`src/rtl/fetch_pkg.sv`:
```
// Shared definitions for the instruction fetch unit.
//   fetch_state_e : fetch control states (boot, run, fault)
//   PC_STEP       : byte increment between sequential instruction words
package fetch_pkg;

    typedef enum logic [1:0] {
        StBoot  = 2'd0,
        StRun   = 2'd1,
        StFault = 2'd2
    } fetch_state_e;

    localparam int unsigned PC_STEP = 4;

endpackage

```
`src/rtl/fetch_out_reg.sv`:
```
// Valid/ready holding register presented to decode.
// Ports:
//   clk, rst_n          : clock, asynchronous active-low reset
//   load                : capture in_instr/in_pc and set valid
//   hold                : keep current contents (blocks load)
//   flush               : clear valid; wins over load and hold
//   in_instr, in_pc     : data to capture
//   valid, instr, pc    : registered outputs
module fetch_out_reg #(
    parameter int unsigned BIT_WIDTH  = 32,
    parameter int unsigned ADDR_WIDTH = 10
) (
    input  logic                  clk,
    input  logic                  rst_n,
    input  logic                  load,
    input  logic                  hold,
    input  logic                  flush,
    input  logic [BIT_WIDTH-1:0]  in_instr,
    input  logic [ADDR_WIDTH-1:0] in_pc,
    output logic                  valid,
    output logic [BIT_WIDTH-1:0]  instr,
    output logic [ADDR_WIDTH-1:0] pc
);

    logic                  valid_q, valid_d;
    logic [BIT_WIDTH-1:0]  instr_q, instr_d;
    logic [ADDR_WIDTH-1:0] pc_q, pc_d;

    // Flush only drops valid; stale data behind valid=0 is harmless.
    always_comb begin
        valid_d = valid_q;
        instr_d = instr_q;
        pc_d    = pc_q;
        if (flush) begin
            valid_d = 1'b0;
        end else if (load && !hold) begin
            valid_d = 1'b1;
            instr_d = in_instr;
            pc_d    = in_pc;
        end
    end

    always_ff @(posedge clk or negedge rst_n) begin
        if (!rst_n) begin
            valid_q <= 1'b0;
            instr_q <= '0;
            pc_q    <= '0;
        end else begin
            valid_q <= valid_d;
            instr_q <= instr_d;
            pc_q    <= pc_d;
        end
    end

    assign valid = valid_q;
    assign instr = instr_q;
    assign pc    = pc_q;

endmodule

```
`src/rtl/fetch_unit.sv`:
```
// Single-issue instruction fetch stage.
// Ports:
//   clk, rst_n       : clock, asynchronous active-low reset
//   imem_addr        : byte address to instruction memory (equals the PC)
//   imem_data        : combinational read data for imem_addr
//   redirect_valid   : branch/jump redirect request
//   redirect_pc      : redirect target byte address (must be word aligned)
//   out_valid/ready  : handshake with decode
//   out_instr/out_pc : fetched instruction and its byte address
//   fault            : misaligned redirect seen; fetch stopped until reset
//   fetch_count      : number of instructions handed to decode (wraps)
module fetch_unit
    import fetch_pkg::*;
#(
    parameter int unsigned BIT_WIDTH   = 32,
    parameter int unsigned ENTRY_COUNT = 256,
    parameter int unsigned ADDR_WIDTH  = $clog2((BIT_WIDTH / 8) * ENTRY_COUNT),
    parameter int unsigned RESET_PC    = 0
) (
    input  logic                  clk,
    input  logic                  rst_n,
    output logic [ADDR_WIDTH-1:0] imem_addr,
    input  logic [BIT_WIDTH-1:0]  imem_data,
    input  logic                  redirect_valid,
    input  logic [ADDR_WIDTH-1:0] redirect_pc,
    output logic                  out_valid,
    input  logic                  out_ready,
    output logic [BIT_WIDTH-1:0]  out_instr,
    output logic [ADDR_WIDTH-1:0] out_pc,
    output logic                  fault,
    output logic [31:0]           fetch_count
);

    fetch_state_e          state_q, state_d;
    logic [ADDR_WIDTH-1:0] pc_q, pc_d;
    logic [31:0]           fetch_count_q, fetch_count_d;

    logic load, hold, flush;
    logic advance, redirect_aligned, handshake;

    assign advance          = !out_valid || out_ready;
    assign redirect_aligned = (redirect_pc[1:0] == 2'b00);
    assign handshake        = out_valid && out_ready;

    // State register
    always_ff @(posedge clk or negedge rst_n) begin
        if (!rst_n) begin
            state_q       <= StBoot;
            pc_q          <= ADDR_WIDTH'(RESET_PC);
            fetch_count_q <= '0;
        end else begin
            state_q       <= state_d;
            pc_q          <= pc_d;
            fetch_count_q <= fetch_count_d;
        end
    end

    // Next-state logic; boot lasts a single cycle and fault is sticky.
    always_comb begin
        state_d = state_q;
        unique case (state_q)
            StBoot:  state_d = StRun;
            StRun:   if (redirect_valid && !redirect_aligned) state_d = StFault;
            StFault: state_d = StFault;
            default: state_d = StBoot;
        endcase
    end

    // Output / datapath control. Redirect beats both advance and stall.
    always_comb begin
        load  = 1'b0;
        hold  = 1'b0;
        flush = 1'b0;
        pc_d  = pc_q;
        unique case (state_q)
            StRun: begin
                if (redirect_valid) begin
                    flush = 1'b1;
                    if (redirect_aligned) pc_d = redirect_pc;
                end else if (advance) begin
                    load = 1'b1;
                    // Natural wrap modulo 2^ADDR_WIDTH.
                    pc_d = pc_q + ADDR_WIDTH'(PC_STEP);
                end else begin
                    hold = 1'b1;
                end
            end
            default: begin
                load  = 1'b0;
                hold  = 1'b0;
                flush = 1'b0;
            end
        endcase
    end

    // Out-valid is zero outside RUN, so counting needs no state qualifier.
    always_comb begin
        fetch_count_d = fetch_count_q;
        if (handshake) fetch_count_d = fetch_count_q + 32'd1;
    end

    fetch_out_reg #(
        .BIT_WIDTH (BIT_WIDTH),
        .ADDR_WIDTH(ADDR_WIDTH)
    ) u_out_reg (
        .clk     (clk),
        .rst_n   (rst_n),
        .load    (load),
        .hold    (hold),
        .flush   (flush),
        .in_instr(imem_data),
        .in_pc   (pc_q),
        .valid   (out_valid),
        .instr   (out_instr),
        .pc      (out_pc)
    );

    assign imem_addr   = pc_q;
    assign fault       = (state_q == StFault);
    assign fetch_count = fetch_count_q;

endmodule
```
`config.mk`:
```
export PLATFORM = ihp-sg13g2
export DESIGN_NAME = fetch_unit
export DESIGN_NICKNAME = d
export VERILOG_FILES = /design/src/rtl/fetch_pkg.sv /design/src/rtl/fetch_out_reg.sv /design/src/rtl/fetch_unit.sv
export SDC_FILE = /design/constraint.sdc
export NUM_CORES = 1
export LEC_CHECK = 0
export CORE_MARGIN = 20
export CORE_UTILIZATION = 50
export CTS_CLUSTER_SIZE = 8
export DETAILED_ROUTE_END_ITERATION = 8
export DONT_BUFFER_PORTS = 1
export PLACE_DENSITY = 0.79
export SLEW_MARGIN = 10
export SYNTH_ARGS = -nofsm -noshare
export SYNTH_HDL_FRONTEND = slang
export SYNTH_SLANG_ARGS = --single-unit
export TNS_END_PERCENT = 30
```
`constraint.sdc`:
```
create_clock -name clk -period 3.4 [get_ports clk]
set_input_delay 0.34 -clock clk [delete_from_list [all_inputs] [get_ports clk]]
set_output_delay 0.34 -clock clk [all_outputs]
set_load 0.05 [all_outputs]
```
# After elaboration in Yosys (flattened, before gate mapping)
# Index checks and enable logic that the tools add are counted.
[word_totals]
reg_bits = 87
input_bits = 46
out_inout_bits = 86
word_cells = 41
[op_classes]
n_addsub = 2
n_eq_ne = 4
muxes = 15
bitwise_logic = 1
n_reduce_logical = 13
[op_table]
columns = ["op", "n"]
rows = [
  ["$add A32 B1 Y32 const B", 1],
  ["$mux W10", 3],
  ["$add A10 B3 Y10 const B", 1],
  ["$mux W1", 10],
  ["$pmux W2 S3", 1],
  ["$logic_not A2 Y1", 2],
  ["$reduce_bool A2 Y1", 2],
  ["$logic_and A1 B1 Y1", 3],
  ["$logic_not A1 Y1", 3],
  ["$reduce_and A3 Y1", 1],
  ["$eq A2 B1 Y1 const B", 1],
  ["$eq A2 B2 Y1 const B", 1],
  ["$mux W2", 1],
  ["$ne A2 B1 Y1 const B", 1],
  ["$ne A2 B2 Y1 const B", 1],
  ["$reduce_and A2 Y1", 1],
  ["$logic_or A1 B1 Y1", 1],
  ["$not A1 Y1", 1],
]

# Logic depth before layout (Yosys ltp)
# Gate-level depths: netlist (run 1).
[logic_depth]
word_depth = 9
mapped_depth = 6
ltp_nobuf = 4

# Modules after synthesis
# A second synthesis (run 1) with hierarchy kept.
[hier_totals]
cells_unflattened = 303
hier_area_um2 = 6896.3
[modules_own_cells]
columns = ["module", "n_inst", "cells_per_inst", "area_each_um2", "seq_area_each_um2"]
rows = [
  ["fetch_unit", 1, 210, 3889.8, 2155.5],
  ["fetch_out_reg", 1, 93, 3006.5, 2106.5],
]

# Worst setup path before layout (run 1)
# No wires, ideal clock.
[synth_timing]
path_type = "register to register"
start = "reg u_out_reg.valid_q, in the netlist u_out_reg.valid"
end = "reg fetch_count_q[30], in the netlist fetch_count[30]"
setup_time_ns = 0.130
arrival_time_ns = 1.267
required_time_ns = 3.270
path_slack_ns = 2.003
path_stages_with_launch = 7
path_buffers = 2
period_less_slack_ns = 1.397
cell_sequence = "dfrbpq_1 > nand4_1 > buf_4 > nor4_2 > buf_8 > nand4_1 > xnor2_1"
[synth_between]
elab_chain_cells = 1
[synth_lines]
columns = ["item", "line_no", "source"]
rows = [
  ["start, declared", "fetch_out_reg.sv:25", "logic valid_q, valid_d;"],
  ["start signal, assigned", "fetch_out_reg.sv:49", "valid_q <= valid_d;"],
  ["$logic_and A1 B1 Y1", "fetch_unit.sv:43", "assign handshake = out_valid && out_ready;"],
  ["end signal, assigned", "fetch_unit.sv:54", "fetch_count_q <= fetch_count_d;"],
  ["end, declared", "fetch_unit.sv:36", "logic [31:0] fetch_count_q, fetch_count_d;"],
]
# No other way between the ends.
# A chain may end at the register's enable or synchronous reset.

# Final worst setup path (run 1)
[layout_timing]
start = "reg u_out_reg.valid_q, in the netlist u_out_reg.valid"
end = "reg fetch_count_q[27], in the netlist fetch_count[27]"
# Same word-level chain as after synthesis.

==> key figures, run 1 <==
Place
  • Port Buf Inserts: 0
  • Routability congestion estimate from global placement: roughly 0.50
  • Placed wire-length estimate: about 9400 µm
  • Pre-CTS setup slack: 1.59 ns

Floorplanning
  • Die Wd: 158 µm
  • Core footprint: 13,300 µm²
  • TAP cells: 0
  • Die Height: ~160 µm
  • # rows: 30
  • Initial Util: 52.2%
  • Ports: 132
  • Die Area: roughly 25,000 µm²

Worst hold path
  • Min-Delay Path Class: in -> reg
  • Hold path cells: 1

Cells and area
  • Post-layout nets: 374
  • Antenna cells: 0
  • Fin util: 54.8%
  • Fillers: 645
  • Footprint of the multi-input gates: 2420 µm²
  • Leading cell types in the layout, fill and taps excluded: dfrbpq_1, mux2_1, xnor2_1
  • FF+latch area: ~4300 µm²
  • Commonest non-fill, non-tap cell in the layout: dfrbpq_1
  • Area growth, synth to finish: 5.05%
  • Layout cell share with drive strength beyond 1: between 6 and 7%

Drt
  • Via count: 2,348
  • Drt wl/cell: 37.3 µm
  • Drt drc: 0
  • Routed WL: roughly 12,000 µm
  • Post-route ant nets: 0
  • Via/cell ratio: ~7
  • DRT iter0 DRCs: 86
  • DRT Pass-1 Iters: 4

Clock tree
  • H-tree Lvls: 4
  • CTS tree: done
  • Longest Clk Path Bufs: 2
  • Latest clock arrival within the worst-skew pair: 0.34 ns
  • Post-CTS setup buffer count: 0
  • Number of clock sinks: 87
  • Num CTS Buffers: 17
  • Root Driver: buf_4
  • PostCTS Resize Cnt: 0
  • Clk slew on worst S/H paths: roughly 0.03 ns
  • Post-CTS Hold Fix Bufs: 0

STA
  • Slew @ Worst Pin: 0.469 ns
  • Post-route setup slack: 1.54 ns
  • Fin crit period: ~1.9 ns
  • Max Clock Freq: 538 MHz
  • Tcrit/Tclk final: a little over half
  • Final hold violation count: 0
  • RSZ-0062 raised after global routing: no
  • Slew Limit Headroom: 81.3%
  • Pins over their fanout limit: 1
  • Max-slew violation count: 0
  • Final setup vio count: 0
  • Total Neg Setup Slack: 0 ns
  • Clk_skew: 0.0102 ns

Power
  • Clock power share: 17.5%
  • Combinational power share: 11.6%
  • PD cells: between 400 and 500 nW/µm²
  • Pleak: 0.424 µW
  • P_int: 2440 µW
  • Switching pwr: around 1100 µW
  • Seq pwr share: between 70% and 80%
  • Sw Ratio: 31.9%
  • Worst VDD drop: 5140 µV

Setup path
  • Critical Path Sink Type: flop
  • Setup crit start kind: flop
  • Cells on worst reg2reg path: 6
  • Crit path DAT: ~2.1 ns
  • Worst-path maximum fanout: 8
  • Setup CP Type: reg -> reg
  • CP required: 3.60 ns

Global route
  • Busiest grt layer: Metal2
  • Largest net degree at the start of global routing: 88
  • Metal3 Resource Use GR: around a tenth
  • Global-route wire length before repair: 18,500 µm
  • GR Metal4 Demand/Resource: 0%
  • GRT Util Overall: 6.89%
  • Global route total overflow: 0
  • Metal2 Use GR: 18.4%
  • Number of global-route vias before repair: between 2,000 and 2,500
  • Initial antenna violation count: 0

Yosys
  • Synthesized area per cell: 22.0 µm²
  • Syn_nets: between 300 and 400
  • Syn Inst Count: 315
  • Top cells by area, synth: dfrbpq_1, mux2_1, xnor2_1
  • Share of the synthesized area in the top cell type: 61.5%
  • Yosys top cell by area: dfrbpq_1
  • Sequential area share after synthesis: 61.5%
  • Unique masters post-synth: 32
  • Seq cells post-synth: 87
  • Yosys Warn Count: 1
  • Post-Synthesis Cell Area: between 6000 and 7000 µm²

Status
  • Violated checks: fanout limit
  • Outcome: complete, but fails checks

Run
  • Maxcap violations: 0
power groups by stage:
stage	Clock [µW]	Sequential (µW)	Combinational, µW
6_report	625	2540	415
5_1_grt	676	2570	464
4_1_cts	642	2550	417
3_5_place_dp	0	2560	413
3_3_place_gp	0	2550	403
2_1_floorplan	0	2460	364
layer usage:
metal   vias up  part of all wire [%]  wire [µm]
Metal1     1198                     -          -
Metal3       26                    42       5250
Metal5        -                     0          0
Metal2     1124                    57       7130
Metal4        0                  0.81        101
kinds of logic after synthesis:
kind of cell | Yosys count | share of synthesized area (%)
AND/OR/NAND/NOR | 99 | 13.7
XOR/XNOR | 32 | 6.70
AO/OA/AOI/OAI | 23 | 3.30
flip-flops | 87 | 61.5
multiplexers | 43 | 11.3
buffers and inverters | 31 | 3.56
synthesized netlist by cell type, drive strengths merged:
cell,instances
a21o,1
a21oi,3
a221oi,1
a22oi,6
and2,3
and3,2
and4,3
buf,17
dfrbpq,87
inv,14
mux2,43
nand2,16
nand2b,8
nand3,22
nand3b,1
nand4,17
nor2,10
nor2b,4
nor3,3
nor4,4
o21ai,12
or2,3
or3,1
or4,2
xnor2,25
xor2,7
worst max-delay path, cell delays in order, from the launching register on:
cell and delay [ns]:
dfrbpq_1 0.36, nand4_1 0.44, nor4_2 0.29, buf_1 0.21
buf_1 0.16, nand4_1 0.15, xnor2_1 0.12
flip-flops by register name, indices dropped and copies added, names as in the netlist:
name	cells
fetch_count	32
imem_addr	10
state_q	2
u_out_reg.instr	32
u_out_reg.pc	10
u_out_reg.valid	1
metrics by stage:
step / area (µm²) / hold slack [ns] / total power [µW] / instances
global placement: 6840 / 0.259 / 2960 / 309
global route: 7280 / 0.0751 / 3710 / 335
detailed placement: 6840 / 0.271 / 2980 / 309
CTS: 7280 / 0.0803 / 3610 / 335
finish: 7280 / 0.0926 / 3580 / 335
floorplan: 6930 / 0.246 / 2830 / 315
final cells by class:
type                    count  area share, %
flip-flops and latches     87           58.5
multi-input cells         197           33.3
clock buffers              17           5.38
repair buffers             11           1.10
inverters                  14           1.05
clock inverters             9          0.673
path summary, 6_finish.rpt:
path / end / startpoint / slack (ns)
setup / recovery: fetch_count[27] / u_out_reg.valid / 1.54
hold / removal: u_out_reg.valid / redirect_valid / 0.09
setup reg to reg: fetch_count[27] / u_out_reg.valid / 1.54
hold reg to reg: state_q[0] / state_q[1] / 0.29
max in group asynchronous: u_out_reg.pc[2] / rst_n / 3.21
min in group asynchronous: fetch_count[21] / rst_n / 0.11
Note: power is estimated with default switching activity, not from simulation.
==> run 2: changes to the inputs <==
Settings changed: PLACE_DENSITY 0.79 to 0.82.
Clock period 3.4 ns to 1.5 ns, I/O delays scaled along.
==> run 2 against run 1 <==
Clock skew is 0.0050 ns lower. First-iteration DRC count grew 100%. Critical path depth did not move. Clock-buffer cell count unchanged. Design area grew 15%. The flow still finishes with violations (fanout limit). Global-route usage increased by 0.97 points. Die area did not move. Flip-flop and latch count stayed put. Final cell count up 26%. Sequential share of layout area down 7.6 points. Sequential power grew 110%. Routed wire length grew 17%.
==> key figures, run 2 (synthesized netlist as in run 1, its figures left out) <==
Status
  • Outcome: complete, but fails checks
  • Violated checks: fanout limit

Place
  • Routability congestion estimate from global placement: 0.493 (-1.9%)
  • Placed wire-length estimate: 10,300 µm (+9.9%)
  • Port Buf Inserts: 0 (unchanged)
  • Pre-CTS setup slack: 0.192 ns (-1.39 ns)

Run
  • Maxcap violations: 0 (unchanged)

Clock tree
  • Num CTS Buffers: 17 (unchanged)
  • Latest clock arrival within the worst-skew pair: 0.33 ns (about the same)
  • Longest Clk Path Bufs: 2 (unchanged)
  • Number of clock sinks: 87 (unchanged)
  • Root Driver: buf_4
  • Clk slew on worst S/H paths: 0.04 ns (about the same)
  • CTS tree: done
  • H-tree Lvls: 4 (unchanged)

STA
  • Slew Limit Headroom: 86.3% (+5.0 points)
  • Pins over their fanout limit: 3 (+2)
  • Clk_skew: 0.00515 ns (-0.00504 ns)
  • Slew @ Worst Pin: 0.344 ns (-0.124 ns)
  • Final hold violation count: 0 (unchanged)
  • Max-slew violation count: 0 (unchanged)
  • RSZ-0062 raised after global routing: no
  • Max Clock Freq: 755 MHz (+41%)
  • Tcrit/Tclk final: 88.3% (+34 points)
  • Total Neg Setup Slack: 0 ns (unchanged)
  • Fin crit period: 1.32 ns (-0.536 ns)
  • Post-route setup slack: 0.176 ns (-1.36 ns)
  • Final setup vio count: 0 (unchanged)

Cells and area
  • Area growth, synth to finish: 20.8%
  • Commonest non-fill, non-tap cell in the layout: dfrbpq_1
  • Antenna cells: 0 (unchanged)
  • Leading cell types in the layout, fill and taps excluded: dfrbpq_1, buf_1, mux2_1
  • Fin util: 63.0% (+8.2 points)
  • Layout cell share with drive strength beyond 1: 6.41% (+0.14 points)
  • Post-layout nets: 460 (+23%)
  • Fillers: 582 (-9.8%)

Floorplanning
  • # rows: 30 (unchanged)
  • TAP cells: 0 (unchanged)
  • Initial Util: 52.2% (unchanged)
  • Die Wd: 158 µm (unchanged)
  • Ports: 132 (unchanged)
  • Die Height: 158 µm (unchanged)
  • Core footprint: 13,300 µm² (unchanged)
  • Die Area: 24,900 µm² (unchanged)

Setup path
  • CP required: 1.71 ns (-1.89 ns)
  • Crit path DAT: 1.54 ns (-0.53 ns)
  • Critical Path Max Stage Delay: 0.41 ns (-0.03 ns)
  • Setup CP Type: reg -> reg
  • Worst path slowest cell: dlygate4sd3_1
  • Setup crit start kind: flop
  • CP Cell Sequence: nor2b_1, buf_1, buf_2, nand4_1, dlygate4sd3_1, nand3b_1
  • Critical Path Sink Type: flop
  • Worst-path maximum fanout: 8 (unchanged)

Drt
  • Via/cell ratio: 6.71 (-4.3%)
  • DRT Pass-1 Iters: 4 (unchanged)
  • Drt wl/cell: 34.7 µm (-6.8%)
  • Via count: 2,824 (+20%)
  • DRT iter0 DRCs: 173 (+100%)
  • Post-route ant nets: 0 (unchanged)
  • Drt drc: 0 (unchanged)
  • Routed WL: 14,600 µm (+17%)

Worst hold path
  • Min-Delay Path Class: in -> async

Global route
  • GRT Util Overall: 7.87% (+0.97 points)
  • Initial antenna violation count: 0 (unchanged)
  • Global-route wire length before repair: 21,200 µm (+14%)
  • Global route total overflow: 0 (unchanged)
  • Largest net degree at the start of global routing: 88 (unchanged)
  • Number of global-route vias before repair: 2,812 (+16%)

Power
  • PD cells: 998 nW/µm² (+100%)
  • Worst VDD drop: 15,200 µV (+200%)
  • Pleak: 0.378 µW (-11%)
  • Total power: 8350 µW (+130%)
[run 2: path summary, 6_finish.rpt]
path                                start             endpoint  slack, ns  cells after the start
setup / recovery               state_q[0]         imem_addr[2]       0.18                      6
hold / removal                      rst_n      u_out_reg.pc[3]       0.02                      1
setup reg to reg               state_q[0]         imem_addr[2]       0.18                      6
hold reg to reg                state_q[1]           state_q[0]       0.28                      1
max in group asynchronous           rst_n  u_out_reg.instr[27]       1.41                      1
min in group clk           redirect_valid         imem_addr[7]       0.02                      3
[run 2: what timing repair did]
action	4_1_cts	5_1_grt
gates resized for setup	0	1
hold endpoints to repair	130	56
setup endpoints to repair	0	1
setup buffers	0	0
hold buffers	40	4
[run 2: report_power, final]
part | switching (µW) | total, µW | internal, µW
Clock | 595 | 1420 | 822
Combinational | 832 | 1520 | 692
Sequential | 1270 | 5410 | 4140
Total | 2700 | 8350 | 5650
[run 2: final cells by class]
class | instances | area, µm² | share of cell area [%]
Sequential cell | 87 | 4260 | 50.9
Clock inverter | 9 | 49.0 | 0.585
Clock buffer | 17 | 392 | 4.68
Multi-Input combinational cell | 197 | 2420 | 28.9
Inverter | 14 | 76.2 | 0.911
Timing Repair Buffer | 97 | 1170 | 14.0
[run 2: layer usage]
layer,track usage (%),wire [µm]
Metal5,0,0
Metal4,0.149,550
Metal3,10.6,5640
Metal2,22.2,8430
[run 2: through the flow]
stage,cells,hold slack [ns],area [µm²]
finish,421,0.0189,8370
global route,421,0.000593,8370
global placement,351,0.253,7150
CTS,417,-0.0654,8240
detailed placement,351,0.263,7150
floorplan,315,0.246,6930
[run 2: critical path: cells and delay by family, from the launching register on]
family | cells | cell delay (ns)
flops | 1 | 0.21
buf+inv | 3 | 0.70
simple gates | 3 | 0.28
==> run 3: changes to the inputs <==
Settings changed: ABC_AREA set to 1.
==> run 3 against run 2 <==
The flow still finishes with violations (fanout limit). Routed wire length decreased by 1.9%. Fmax fell by 6.8%. Die area decreased by 3.7%. Worst hold slack improved by 0.0086 ns. Flip-flop and latch count is the same.
==> key figures, run 3 <==
Floorplanning
  • Die Height: 155 µm (-1.9%)
  • Die Area: 24,000 µm² (-3.7%)
  • Ports: 132 (unchanged)
  • Initial Util: 52.6% (+0.44 points)
  • # rows: 29 (-3.3%)
  • TAP cells: 0 (unchanged)
  • Core footprint: 12,500 µm² (-5.7%)
  • Die Wd: 155 µm (-1.9%)

STA
  • RSZ-0062 raised after global routing: yes
  • Post-route setup slack: 0.0803 ns (-0.0959 ns)
  • Slew @ Worst Pin: 0.301 ns (-0.0430 ns)
  • Final hold violation count: 0 (unchanged)
  • Fin crit period: 1.42 ns (+0.0959 ns)
  • Final setup vio count: 0 (unchanged)
  • Pins over their fanout limit: 3 (unchanged)
  • Clk_skew: 0.00490 ns (-0.000249 ns)
  • Max-slew violation count: 0 (unchanged)
  • Tcrit/Tclk final: 94.6% (+6.4 points)
  • Max Clock Freq: 704 MHz (-6.8%)
  • Slew Limit Headroom: 88.0% (+1.7 points)

Place
  • Pre-CTS setup slack: 0.0679 ns (-0.124 ns)
  • Routability congestion estimate from global placement: 0.545 (+11%)
  • Placed wire-length estimate: 9910 µm (-3.7%)
  • Cells after DPL: 363 (+3.4%)
  • Port Buf Inserts: 0 (unchanged)

Run
  • Maxcap violations: 0 (unchanged)

Yosys
  • Synthesized area per cell: 20.7 µm² (-6.1%)
  • Share of the synthesized area in the top cell type: 64.7% (+3.2 points)
  • Cell with the most instances after synthesis: dfrbpq_1
  • Post-Synthesis Cell Area: 6590 µm² (-4.9%)
  • Synth cell count leaders: dfrbpq_1, inv_1, nand2_1
  • Top cells by area, synth: dfrbpq_1, mux2_1, nand2_1
  • Yosys top cell by area: dfrbpq_1
  • Sequential area share after synthesis: 64.7% (+3.2 points)
  • Top FF cell, synth: dfrbpq_1
  • Yosys Warn Count: 1 (unchanged)
  • Seq cells post-synth: 87 (unchanged)
  • Syn_nets: 365 (+1.1%)
  • Syn Inst Count: 319 (+1.3%)
  • Unique masters post-synth: 23 (-28%)

Global route
  • Global-route wire length before repair: 20,800 µm (-1.8%)
  • Largest net degree at the start of global routing: 88 (unchanged)
  • Number of global-route vias before repair: 2,780 (-1.1%)
  • Global route total overflow: 0 (unchanged)
  • Initial antenna violation count: 0 (unchanged)
  • GRT Util Overall: 8.10% (+0.23 points)

Clock tree
  • Num CTS Buffers: 17 (unchanged)
  • Clk slew on worst S/H paths: 0.04 ns (about the same)
  • Root Driver: buf_4
  • Longest Clk Path Bufs: 2 (unchanged)
  • H-tree Lvls: 4 (unchanged)
  • CTS tree: done
  • Latest clock arrival within the worst-skew pair: 0.34 ns (about the same)
  • Number of clock sinks: 87 (unchanged)

Setup path
  • Reg2reg start: fetch_count[2]
  • Setup crit start kind: flop
  • R2r setup slk: 0.08 ns (-0.10 ns)
  • CP required: 1.72 ns (about the same)
  • Worst Setup EP: fetch_count[30]
  • Reg2reg end: fetch_count[30]
  • Setup crit start: fetch_count[2]
  • Setup CP Type: reg -> reg
  • Cells on worst reg2reg path: 11 (+5)
  • Worst-path maximum fanout: 4 (-4)
  • Crit path DAT: 1.64 ns (+0.10 ns)
  • Critical Path Sink Type: flop

Drt
  • DRT iter0 DRCs: 196 (+13%)
  • Via count: 2,712 (-4.0%)
  • Drt wl/cell: 31.9 µm (-8.0%)
  • DRT Pass-1 Iters: 4 (unchanged)
  • Metal3 wire len: 5890 µm (+4.5%)
  • Routed WL: 14,300 µm (-1.9%)
  • Via/cell ratio: 6.04 (-10%)
  • Post-route ant nets: 0 (unchanged)
  • Metal4 routed WL: 341 µm (-38%)
  • Drt drc: 0 (unchanged)
  • Wl on Metal2: 8110 µm (-3.8%)

Cells and area
  • Leading cell types in the layout, fill and taps excluded: dfrbpq_1, buf_1, inv_1
  • Area growth, synth to finish: 26.5%
  • Commonest non-fill, non-tap cell in the layout: dfrbpq_1
  • Post-layout nets: 483 (+5.0%)
  • Antenna cells: 0 (unchanged)
  • Final std cells w/o fill: 449 (+6.7%)
  • Layout cell share with drive strength beyond 1: 10.2% (+3.8 points)

Worst hold path
  • Min-Delay Path Class: in -> async

Status
  • Outcome: complete, but fails checks
  • Violated checks: fanout limit

Power
  • Pleak: 0.332 µW (-12%)
  • Total power: 8450 µW (+1.2%)
  • Worst VDD drop: 12,400 µV (-19%)
  • PD cells: 1010 nW/µm² (+1.7%)
-- run 3: cell types whose count changed in the layout (fill, tap and decap cells not counted), sizes merged, moves of 5 or more --
cell    before  now
nand2b       8    0
o21ai       12   20
nand4       17    4
buf         72   83
inv         23   50
nand3       22    8
nand2       16   37
mux2        43   33
nor2        10   17
a21oi        3   17
xnor2       25   13
nor2b        4    9
-- run 3: layout make-up --
type                       count  area (µm²)
clock buffer                  22         428
clock inverter                 9        49.0
fill                         551        4190
inverter                      41         223
multi-input combinational    183        2060
sequential                    87        4280
timing repair buffer         107        1290
-- run 3: what timing repair did --
action / CTS / global route
endpoints found under the hold margin: 126 / 5
hold buffers: 44 / 4
resized for setup: 0 / 6
setup endpoints to repair: 0 / 7
setup buffers: 0 / 7
-- run 3: routing by layer --
metal	part of all wire [%]	vias to the layer above	global-route usage (%)
Metal3	41	57	11.5
Metal4	2.4	0	0
Metal5	0	-	0
Metal2	57	1281	22.2
Metal1	-	1374	-
-- run 3: how the worst min path moves through the flow --
| stage | from | to | slack (ns) | cells after the start |
|---|---|---|---|---|
| floorplan | state_q[1] | state_q[0] | 0.23 | 1 |
| global placement | state_q[1] | state_q[0] | 0.24 | 1 |
| detailed placement | state_q[1] | state_q[0] | 0.23 | 1 |
| CTS | rst_n | imem_addr[9] | -0.07 | 0 |
| global route | rst_n | state_q[1] | 0.02 | 1 |
| finish | rst_n | state_q[1] | 0.03 | 1 |
-- run 3: power breakdown --
part / total [µW] / switching, µW / internal, µW
registers: 5550 / 1350 / 4200
clock network: 1450 / 587 / 859
logic: 1450 / 821 / 632
-- run 3: logic make-up after synthesis --
logic type / after synthesis / share of synthesized area [%]
flip-flops: 87 / 64.7
AND/OR/NAND/NOR: 85 / 11.1
buffers and inverters: 49 / 4.27
AO/OA/AOI/OAI: 46 / 6.63
multiplexers: 33 / 9.09
XOR/XNOR: 19 / 4.19
-- run 3: per-stage QoR --
step | setup TNS [ns] | instance area [µm²] | hold slack, ns | util (%)
after floorplan | -0.793 | 6610 | 0.226 | -
after global placement | 0 | 6950 | 0.236 | 55.5
after detailed placement | 0 | 6950 | 0.234 | 55.5
after CTS | 0 | 8140 | -0.0669 | 65.0
after global routing | -0.333 | 8330 | 0.0155 | 66.5
final | 0 | 8330 | 0.0275 | 66.5
-- run 3: critical path, cell delays in order, from the launching register on --
cell	delay, ns
dfrbpq_2	0.19
nand2_2	0.05
nor2_2	0.07
nand2_2	0.09
nor3_2	0.09
nand4_1	0.15
nor3_2	0.11
nand4_1	0.16
buf_2	0.13
nor3_2	0.12
nand3_1	0.10
nand2_1	0.05
